--- src/rtl/motor_pid_ctrl_if.sv ---
// Sample/gain/duty bundle between the RPM measurement stage, the PID
// controller and the PWM stage.
interface motor_pid_ctrl_if #(
  parameter int DUTY_WIDTH = 12
);
  logic                  enable_i;
  logic                  rpm_valid_i;
  logic [31:0]           rpm_data_i;
  logic [15:0]           target_rpm_i;
  logic [15:0]           kp_i;
  logic [15:0]           ki_i;
  logic [15:0]           kd_i;
  logic                  busy_o;
  logic                  duty_valid_o;
  logic [DUTY_WIDTH-1:0] duty_o;

  modport master (
    output enable_i, rpm_valid_i, rpm_data_i, target_rpm_i, kp_i, ki_i, kd_i,
    input  busy_o, duty_valid_o, duty_o
  );

  modport slave (
    input  enable_i, rpm_valid_i, rpm_data_i, target_rpm_i, kp_i, ki_i, kd_i,
    output busy_o, duty_valid_o, duty_o
  );
endinterface

--- src/rtl/motor_pid_ctrl.sv ---
// Sequential PID speed controller: one sample in, three multiply-accumulate
// steps on a shared multiplier, one saturated duty word out.
module motor_pid_ctrl #(
  parameter int DUTY_WIDTH = 12,
  parameter int FRAC_BITS  = 8,
  parameter int INT_LIMIT  = 1048576
) (
  input logic             clk,
  input logic             rstn,
  motor_pid_ctrl_if.slave pid
);
  localparam logic [2:0] S_IDLE  = 3'd0;
  localparam logic [2:0] S_ERR   = 3'd1;
  localparam logic [2:0] S_MUL_P = 3'd2;
  localparam logic [2:0] S_MUL_I = 3'd3;
  localparam logic [2:0] S_MUL_D = 3'd4;
  localparam logic [2:0] S_OUT   = 3'd5;

  localparam logic signed [51:0] DUTY_MAX_S = 52'((64'd1 << DUTY_WIDTH) - 64'd1);
  localparam logic signed [32:0] INT_HI     = 33'(INT_LIMIT);
  localparam logic signed [32:0] INT_LO     = -INT_HI;

  logic [2:0]             state_reg, state_next;
  logic [15:0]            meas_reg, target_reg;
  logic [15:0]            gain_in  [3];
  logic [15:0]            gain_reg [3];
  logic signed [16:0]     e_reg, e_prev_reg;
  logic signed [17:0]     d_reg;
  logic signed [31:0]     int_reg;
  logic signed [51:0]     acc_reg;
  logic [DUTY_WIDTH-1:0]  duty_reg;
  logic                   duty_valid_reg;

  logic                   accept;
  logic [15:0]            meas_clip;
  logic signed [16:0]     e_now;
  logic signed [17:0]     d_now;
  logic signed [32:0]     int_sum;
  logic signed [31:0]     int_clamped;
  logic signed [16:0]     mul_a;
  logic signed [31:0]     mul_b;
  logic signed [48:0]     prod;
  logic signed [51:0]     y;
  logic [DUTY_WIDTH-1:0]  duty_sat;

  // OUT also accepts, so a strobe landing on the output edge starts the next update
  assign accept    = pid.enable_i && pid.rpm_valid_i &&
                     (state_reg == S_IDLE || state_reg == S_OUT);
  assign meas_clip = (pid.rpm_data_i > 32'd65535) ? 16'hFFFF : pid.rpm_data_i[15:0];

  assign gain_in[0] = pid.kp_i;
  assign gain_in[1] = pid.ki_i;
  assign gain_in[2] = pid.kd_i;

  genvar gi;
  generate
    for (gi = 0; gi < 3; gi++) begin : g_gain
      logic [15:0] gain_q;
      always_ff @(posedge clk or negedge rstn) begin
        if (!rstn)       gain_q <= '0;
        else if (accept) gain_q <= gain_in[gi];
      end
      assign gain_reg[gi] = gain_q;
    end
  endgenerate

  assign e_now   = $signed({1'b0, target_reg}) - $signed({1'b0, meas_reg});
  assign d_now   = 18'(e_now) - 18'(e_prev_reg);
  assign int_sum = 33'(int_reg) + 33'(e_now);

  always_comb begin
    int_clamped = int_sum[31:0];
    if (int_sum > INT_HI)      int_clamped = INT_HI[31:0];
    else if (int_sum < INT_LO) int_clamped = INT_LO[31:0];
  end

  always_comb begin
    mul_a = '0;
    mul_b = '0;
    case (state_reg)
      S_MUL_P: begin mul_a = $signed({1'b0, gain_reg[0]}); mul_b = 32'(e_reg); end
      S_MUL_I: begin mul_a = $signed({1'b0, gain_reg[1]}); mul_b = int_reg;    end
      S_MUL_D: begin mul_a = $signed({1'b0, gain_reg[2]}); mul_b = 32'(d_reg); end
      default: ;
    endcase
  end

  assign prod = 49'(mul_a) * 49'(mul_b);
  assign y    = acc_reg >>> FRAC_BITS;

  always_comb begin
    duty_sat = y[DUTY_WIDTH-1:0];
    if (y < 0)               duty_sat = '0;
    else if (y > DUTY_MAX_S) duty_sat = '1;
  end

  always_comb begin
    state_next = state_reg;
    case (state_reg)
      S_IDLE:  if (accept) state_next = S_ERR;
      S_ERR:   state_next = S_MUL_P;
      S_MUL_P: state_next = S_MUL_I;
      S_MUL_I: state_next = S_MUL_D;
      S_MUL_D: state_next = S_OUT;
      S_OUT:   state_next = accept ? S_ERR : S_IDLE;
      default: state_next = S_IDLE;
    endcase
    if (!pid.enable_i) state_next = S_IDLE;
  end

  always_ff @(posedge clk or negedge rstn) begin
    if (!rstn) begin
      state_reg      <= S_IDLE;
      meas_reg       <= '0;
      target_reg     <= '0;
      e_reg          <= '0;
      e_prev_reg     <= '0;
      d_reg          <= '0;
      int_reg        <= '0;
      acc_reg        <= '0;
      duty_reg       <= '0;
      duty_valid_reg <= 1'b0;
    end else begin
      state_reg      <= state_next;
      duty_valid_reg <= 1'b0;
      if (!pid.enable_i) begin
        // Disable aborts any update and returns the loop to its post-reset history
        int_reg    <= '0;
        e_prev_reg <= '0;
        acc_reg    <= '0;
        duty_reg   <= '0;
      end else begin
        if (accept) begin
          meas_reg   <= meas_clip;
          target_reg <= pid.target_rpm_i;
        end
        case (state_reg)
          S_ERR: begin
            e_reg      <= e_now;
            d_reg      <= d_now;
            int_reg    <= int_clamped;
            e_prev_reg <= e_now;
            acc_reg    <= '0;
          end
          S_MUL_P, S_MUL_I, S_MUL_D: acc_reg <= acc_reg + 52'(prod);
          S_OUT: begin
            duty_reg       <= duty_sat;
            duty_valid_reg <= 1'b1;
          end
          default: ;
        endcase
      end
    end
  end

  assign pid.busy_o       = (state_reg != S_IDLE);
  assign pid.duty_valid_o = duty_valid_reg;
  assign pid.duty_o       = duty_reg;
endmodule

--- src/flat_wrapper.sv ---
// flat-port wrapper written by rule: the top's interface ports become plain ports
module motor_pid_ctrl_flat 
#(
  parameter int DUTY_WIDTH = 12,
  parameter int FRAC_BITS  = 8,
  parameter int INT_LIMIT  = 1048576
)
  (clk, rstn, pid_enable_i, pid_rpm_valid_i, pid_rpm_data_i, pid_target_rpm_i, pid_kp_i, pid_ki_i, pid_kd_i, pid_busy_o, pid_duty_valid_o, pid_duty_o);
  motor_pid_ctrl_if #(.DUTY_WIDTH(DUTY_WIDTH)) pid_i ();
  input logic clk;
  input logic rstn;
  input wire logic [$bits(pid_i.enable_i)-1:0] pid_enable_i;
  input wire logic [$bits(pid_i.rpm_valid_i)-1:0] pid_rpm_valid_i;
  input wire logic [$bits(pid_i.rpm_data_i)-1:0] pid_rpm_data_i;
  input wire logic [$bits(pid_i.target_rpm_i)-1:0] pid_target_rpm_i;
  input wire logic [$bits(pid_i.kp_i)-1:0] pid_kp_i;
  input wire logic [$bits(pid_i.ki_i)-1:0] pid_ki_i;
  input wire logic [$bits(pid_i.kd_i)-1:0] pid_kd_i;
  output wire logic [$bits(pid_i.busy_o)-1:0] pid_busy_o;
  output wire logic [$bits(pid_i.duty_valid_o)-1:0] pid_duty_valid_o;
  output wire logic [$bits(pid_i.duty_o)-1:0] pid_duty_o;
  assign pid_i.enable_i = pid_enable_i;
  assign pid_i.rpm_valid_i = pid_rpm_valid_i;
  assign pid_i.rpm_data_i = pid_rpm_data_i;
  assign pid_i.target_rpm_i = pid_target_rpm_i;
  assign pid_i.kp_i = pid_kp_i;
  assign pid_i.ki_i = pid_ki_i;
  assign pid_i.kd_i = pid_kd_i;
  assign pid_busy_o = pid_i.busy_o;
  assign pid_duty_valid_o = pid_i.duty_valid_o;
  assign pid_duty_o = pid_i.duty_o;
  motor_pid_ctrl #(.DUTY_WIDTH(DUTY_WIDTH), .FRAC_BITS(FRAC_BITS), .INT_LIMIT(INT_LIMIT)) u_core (.clk(clk), .rstn(rstn), .pid(pid_i));
endmodule
--- config.mk ---
export PLATFORM = ihp-sg13g2
export DESIGN_NAME = motor_pid_ctrl_flat
export DESIGN_NICKNAME = d
export VERILOG_FILES = /design/src/rtl/motor_pid_ctrl_if.sv /design/src/rtl/motor_pid_ctrl.sv /design/src/flat_wrapper.sv
export SDC_FILE = /design/constraint.sdc
export NUM_CORES = 2
export LEC_CHECK = 0
export ABC_AREA = 0
export ABC_CLOCK_PERIOD_IN_PS = 6200
export BUFFER_PORTS_ARGS = -buffer_cell sg13g2_buf_4
export CAP_MARGIN = 15
export CORE_MARGIN = 22
export CORE_UTILIZATION = 40
export CTS_CLUSTER_DIAMETER = 80
export DETAILED_ROUTE_END_ITERATION = 10
export HOLD_SLACK_MARGIN = 0.1
export PLACE_DENSITY = 0.61
export SLEW_MARGIN = 20
export SYNTH_ARGS = -nofsm -noshare
export SYNTH_HDL_FRONTEND = slang
export SYNTH_SLANG_ARGS = --single-unit
--- constraint.sdc ---
create_clock -name clk -period 6.2 [get_ports clk]
set_clock_uncertainty 0.2 [all_clocks]
set_input_delay 0.93 -clock clk [delete_from_list [all_inputs] [get_ports clk]]
set_output_delay 0.93 -clock clk [all_outputs]
set_load 0.05 [all_outputs]
== Word-level counts from Yosys, hierarchy flattened ==
Cells that the tools add are included.
Word-level totals
  logic and storage cells: 61
  input bits: 100
  flip-flop bits (word level): 232
  output and inout bits: 14
Operators by class
  $add $sub $neg: 4
  magnitude comparators: 5
  $mul: 1
  muxes and demuxes: 21
  reduce and logical (&&, ||, !) cells: 8
  equal/unequal tests: 9
Operators with widths (number)
  $mux W32: 4
  $pmux W52 S2: 1
  $pmux W32 S3: 1
  $add A52 B49 Y52: 1
  $mux W52: 1
  $mul A17 B32 Y49: 1
  $mux W12: 4
  $pmux W16 S3: 1
  $gt A44 B13 Y1 const B: 1
  $lt A44 B1 Y1 const B: 1
  $mux W17: 2
  $add A32 B17 Y33: 1
  $gt A33 B22 Y1 const B: 1
  $lt A33 B21 Y1 const B: 1
  $gt A32 B16 Y1 const B: 1
  $pmux W3 S6: 1
  $sub A17 B17 Y18: 1
  $sub A16 B16 Y17: 1
  $mux W16: 1
  $eq A3 B2 Y1 const B: 2
  $eq A3 B3 Y1 const B: 2
  $mux W3: 2
  $ne A2 B1 Y1 const B: 2
  $reduce_and A2 Y1: 2
  other kinds (9): 12

== Longest topological paths before layout ==
  depth in word-level cells: 7
  mapped depth: 50
  depth with buffers taken out: 35

== Least setup slack after synthesis ==
No wires, ideal clock.
  kind: register to register
  start: reg u_core.state_reg[1]
  end: reg u_core.acc_reg[51]
  data required time: 5872 ps
  arrival: 4929 ps
  slack: 943 ps
  clock period less this slack: 5257 ps
  buffers on the path: 11
  stages on the path, launching flop included: 47
  library setup time: 128 ps
  cells stage by stage: dfrbpq_1 > buf_16 > nor2b_2 > buf_8 > buf_16 > buf_8 > o21ai_1 > buf_4 > buf_4 > a22oi_1 > xor2_1 > xor2_1 > xnor2_1 > xnor2_1 > a21o_1 > buf_1 > a221oi_1 > or4_1 > [11 not listed] > a221oi_1 > nor3_2 > nor4_2 > nor3_2 > nor3_1 > o21ai_1 > a221oi_1 > o21ai_1 > nor2_1 > o21ai_1 > buf_4 > nand2_1 > a21oi_2 > o21ai_1 > a22oi_1 > a21oi_2 > xnor2_1 > o21ai_1
Between the ends
  cells in the longest elaborated chain, start to end: 6
  elaborated cells on any way between the ends: 12
  classes of those cells: add/sub (1); mul (1); eq/ne (5); mux (4); reduce/logical (1)
Ends and longest elaborated chain
  from (decl): line motor_pid_ctrl.sv:23  | logic [2:0] state_reg, state_next;
  from (signal assigned): line motor_pid_ctrl.sv:124  | state_reg <= state_next;
  $eq A3 B3 Y1 or $eq A3 B2 Y1 (tied branches): line motor_pid_ctrl.sv:80, motor_pid_ctrl.sv:137
  $pmux W16 S3 or $pmux W32 S3 (tied branches): line motor_pid_ctrl.sv:80  | case (state_reg)
  $mul A17 B32 Y49: line motor_pid_ctrl.sv:88  | assign prod = 49'(mul_a) * 49'(mul_b);
  $add A52 B49 Y52: line motor_pid_ctrl.sv:145  | S_MUL_P, S_MUL_I, S_MUL_D: acc_reg <= acc_reg + 52'(prod);
  $pmux W52 S2: line motor_pid_ctrl.sv:137  | case (state_reg)
  $mux W52: line motor_pid_ctrl.sv:126  | if (!pid.enable_i) begin
  to (signal assigned): line motor_pid_ctrl.sv:145
  to (decl): line motor_pid_ctrl.sv:30  | logic signed [51:0] acc_reg;
Parallel ways exist; a longest one is shown, timed or not.
A chain may end at the register's enable or synchronous reset.

== Worst setup path in the final report ==
Ends and elaborated chain as after synthesis.

==> summary.md <==
Worst-path maximum fanout: 8. The number of global-route vias before repair is 42.0k, and the number of buffers between clock root and the deepest sink is 3. The logs give 7000 uW for the total chip power and 2210 uW for the switching power summed over all nets. For the area taken by multi-input logic gates, the log shows 0.0522 mm^2.

The number of buffers and inverters on the critical path came out at 10. For this design, the slowest cell found on the critical path is sg13g2_and2_1. In this run the count of I/O pins placed on the die edge is 114.

IR analysis of the VDD net gives a maximum drop of 4.94 mV. For the pin with the worst max-slew slack, the measured transition is 1200 ps. The clock reaches the later pin of the worst-skew pair after 290 ps. Counting distinct cell types in the post-synthesis netlist gives 36. Measured along the y axis, the die boundary spans 468 um. Dividing the synthesized area by the synthesized cell count gives 11.7 um^2. Buffer type at the clock tree root: sg13g2_buf_16.

The total area of sequential cells is 0.0109 mm^2. The logs give 6.38 uW for the standby leakage power and 1 for the initial antenna violation count. The floorplan step defined a die boundary enclosing 0.219 mm^2. The final route contains 45.5k vias. In this run the cell area measured after placement is 0.0758 mm^2. The worst setup path is captured at a flop. Buffers inserted during clock tree synthesis total 43. The portion of the clock cycle consumed by the worst path in the final layout is 0.986, and the number of well taps is 0. The register with the most flip-flops in the layout has 52 of them. For the max-fanout violation count, the log shows 0.

The number of synthesized register bits came out at 222. The areal power density over the cells came out at 85.6 mW/mm^2. The tools report the number of hold-slack violations in the final timing report as 0. Counting every instance in the synthesized netlist gives 6145. Measured along the x axis, the die boundary spans 468 um.

The critical path's most frequent cell was sg13g2_o21ai_1. OpenSTA, run right after detailed placement, puts the worst setup slack at -130 ps. Top-area cell type share of the netlist area: 0.152. The layout has 11.2k filler cells.

Buffers placed on the I/O ports in this run total 113. TritonCTS built the clock tree. The setup check on the worst reg-to-reg path leaves a slack of 80 ps. The run gives 0.523 as the headroom to the max-slew limit.

The min-delay analysis places its worst path in the category reg2reg. The aggregate global routing overflow was 0; the data required time of the worst path was 6160 ps. Tracing the worst setup path back leads to its startpoint at u_core.state_reg[1]. Counting cells, the worst reg-to-reg path comes to 43.

The repair_antennas step left the layout with diodes totalling 0. The H-tree generated during clock tree synthesis spans 3 levels. The layout-stage area growth over the synthesis result works out to 14.0%. Once detail routing completed, the nets flagged for antenna violations numbered 0. The core region is 0.178 mm^2. Setup repair after global routing could not meet its margin everywhere. The run gives 0.152 as the sequential-to-total area share from yosys stat. After floorplanning, the core was divided into 111 placement rows. sg13g2_dfrbpq_1 takes more of the synthesized area than any other cell. The first detailed-routing pass took 6 iterations. The primary flip-flop cell chosen by synthesis mapping is sg13g2_dfrbpq_1.

The share of total power in sequential cells was 0.355. Derived from the worst setup path, the maximum achievable clock frequency is 0.164 GHz. The run gives 1 as the number of warnings reported in the yosys synthesis log. The end of the critical path was u_core.acc_reg[51]. The final routed wirelength across all metal layers was 194 mm. Path type of the worst setup path: reg2reg. The starting utilization of the core area was 0.404.

Setup violations remaining at the end of the flow were counted as 0. The post-detailed-route wirelength per cell was 27.5 um. The run finished with clean final reports. At the end of routability-driven placement, the weighted congestion stood at 0.589. The share of total power in the clock network was 0.266. In the routed design, unresolved DRC markers number 0.

For this run, the post-layout net count is 7115. In this run the critical register-to-register path is launched from u_core.state_reg[1]. The cell family contributing the most delay on the critical path is simple AND/OR/NAND/NOR gates. The tools report the worst hold-check slack as 96.0 ps.

The endpoint of the lowest-slack register-to-register path is u_core.acc_reg[51]. The fraction of final layout cells with drive strength greater than 1 is 0.0867. Counting every net in the synthesized netlist gives 6245.

The first global-routing pass estimated 284 mm of wire. STA classifies the critical path startpoint as a flop. Max-cap violations in this run came to 0. The switching part of the total is 0.316. After clock tree synthesis, the clock-pin slew on the worst setup and hold paths is 20 ps. Endpoint arrival time on the critical path: 6080 ps.

Entering global routing, the biggest net connects 9 pins. Internal power summed over all cells: 4790 uW. Post-route minimum period: 6120 ps. Ranked by total cell area, the synthesized netlist is headed by sg13g2_dfrbpq_1, sg13g2_xnor2_1, sg13g2_o21ai_1. Along the worst hold path, the cell count comes to 2. The global-route usage over all layers is 0.109, and the total stage count of the critical path is 43. In the post-route analysis, the smallest setup slack over all paths is 84.2 ps. The final number of max-transition violations came out at 0. The tools report the cell area after technology mapping as 0.0718 mm^2. Once layout is done, the placed cells without fillers occupy 0.0818 mm^2. After detailed routing, the number of vias per cell comes to 6.48. The final cell utilization of the core came out at 0.461.

The HPWL reported at the end of detailed placement is 162 mm, and the violation count after the first detailed-routing iteration is 3264. On the worst path, the slowest cell contributes a delay of 240 ps. The combinational group share of total power was 0.378; the number of clock sinks was 222.
==> power by group through the flow <==
stage	logic [uW]	registers, uW	clock network (uW)
after floorplan	1880	2400	0
after global placement	2390	2510	0
after detailed placement	2430	2510	0
after CTS	2510	2490	1870
after global routing	2880	2520	1940
final	2650	2490	1870
==> synthesized netlist by cell type, drive strengths merged, types with 59 or more instances <==
library cell and number:
a21oi 383, a21o 240, a22oi 379, nand2b 97, nor2 432, buf 889
xor2 241, or2 118, a221oi 132, xnor2 660, nand2 645, dfrbpq 222
nor3 100, nand4 112, inv 128, nand3 225, o21ai 649, and2 130
nor2b 59, mux2 124
==> routing by layer <==
metal,global-route usage,wire length (um),up-vias,share of wire
Metal1,-,-,22912,-
Metal5,0.000932,1310,-,0.0068
Metal4,0.00843,15700,104,0.081
Metal3,0.184,87100,1994,0.45
Metal2,0.249,89600,20533,0.46
==> cells by family (layout without fill, tap and decap cells) <==
logic type / count (synthesis) / count (layout) / share of synthesized area
xor+xnor: 901 / 901 / 0.182
buf+inv: 1017 / 1904 / 0.126
flops: 222 / 222 / 0.152
mux: 124 / 124 / 0.0314
compound gates: 1783 / 1783 / 0.257
simple gates: 2098 / 2098 / 0.252
==> how the worst min path moves through the flow <==
stage / start / to
detailed placement: u_core.d_reg[12] / u_core.d_reg[12]
CTS: u_core.pid.duty_o[10] / u_core.pid.duty_o[10]
finish: u_core.pid.duty_o[10] / u_core.pid.duty_o[10]
floorplan: u_core.e_reg[0] / u_core.e_reg[0]
global route: u_core.pid.duty_o[5] / u_core.pid.duty_o[5]
global placement: u_core.e_reg[12] / u_core.e_reg[12]
==> worst reg2reg max path: cells and delay by family (launching register included) <==
family,cells,stage delay (ps)
AO/OA/AOI/OAI,16,1870
XOR/XNOR,3,440
buffers and inverters,10,1220
flip-flops,1,200
AND/OR/NAND/NOR,14,2040
==> what timing repair did <==
item	in CTS	in global routing
hold buffers	22	0
pin swaps	11	265
resized for setup	4	182
endpoints found under the hold margin	22	0
endpoints found under the setup margin	2	25
setup buffers	12	254
==> stage by stage <==
stage / std cells / TNS, ps
CTS: 6778 / 0
global route: 7032 / -1190
global placement: 6682 / -279
floorplan: 6145 / 0
detailed placement: 6682 / -250
finish: 7032 / 0
==> placed cells by master, fill, tap and decap left out, drive strengths merged, types with 97 or more instances in the layout <==
cell type / n
nand4: 112
inv: 134
a22oi: 379
nor3: 100
dfrbpq: 222
nand3: 225
or2: 118
buf: 1748
o21ai: 649
nand2b: 97
a21oi: 383
xor2: 241
a221oi: 132
xnor2: 660
and2: 130
mux2: 124
a21o: 240
nor2: 432
nand2: 645
==> cell type report <==
| type | count | area share |
|---|---|---|
| Sequential cell | 222 | 0.133 |
| Timing Repair Buffer | 1714 | 0.189 |
| Inverter | 128 | 0.00852 |
| Multi-Input combinational cell | 4906 | 0.638 |
| Clock buffer | 56 | 0.0308 |
| Clock inverter | 6 | 0.000599 |
Note: power is estimated with default switching activity, not from simulation.
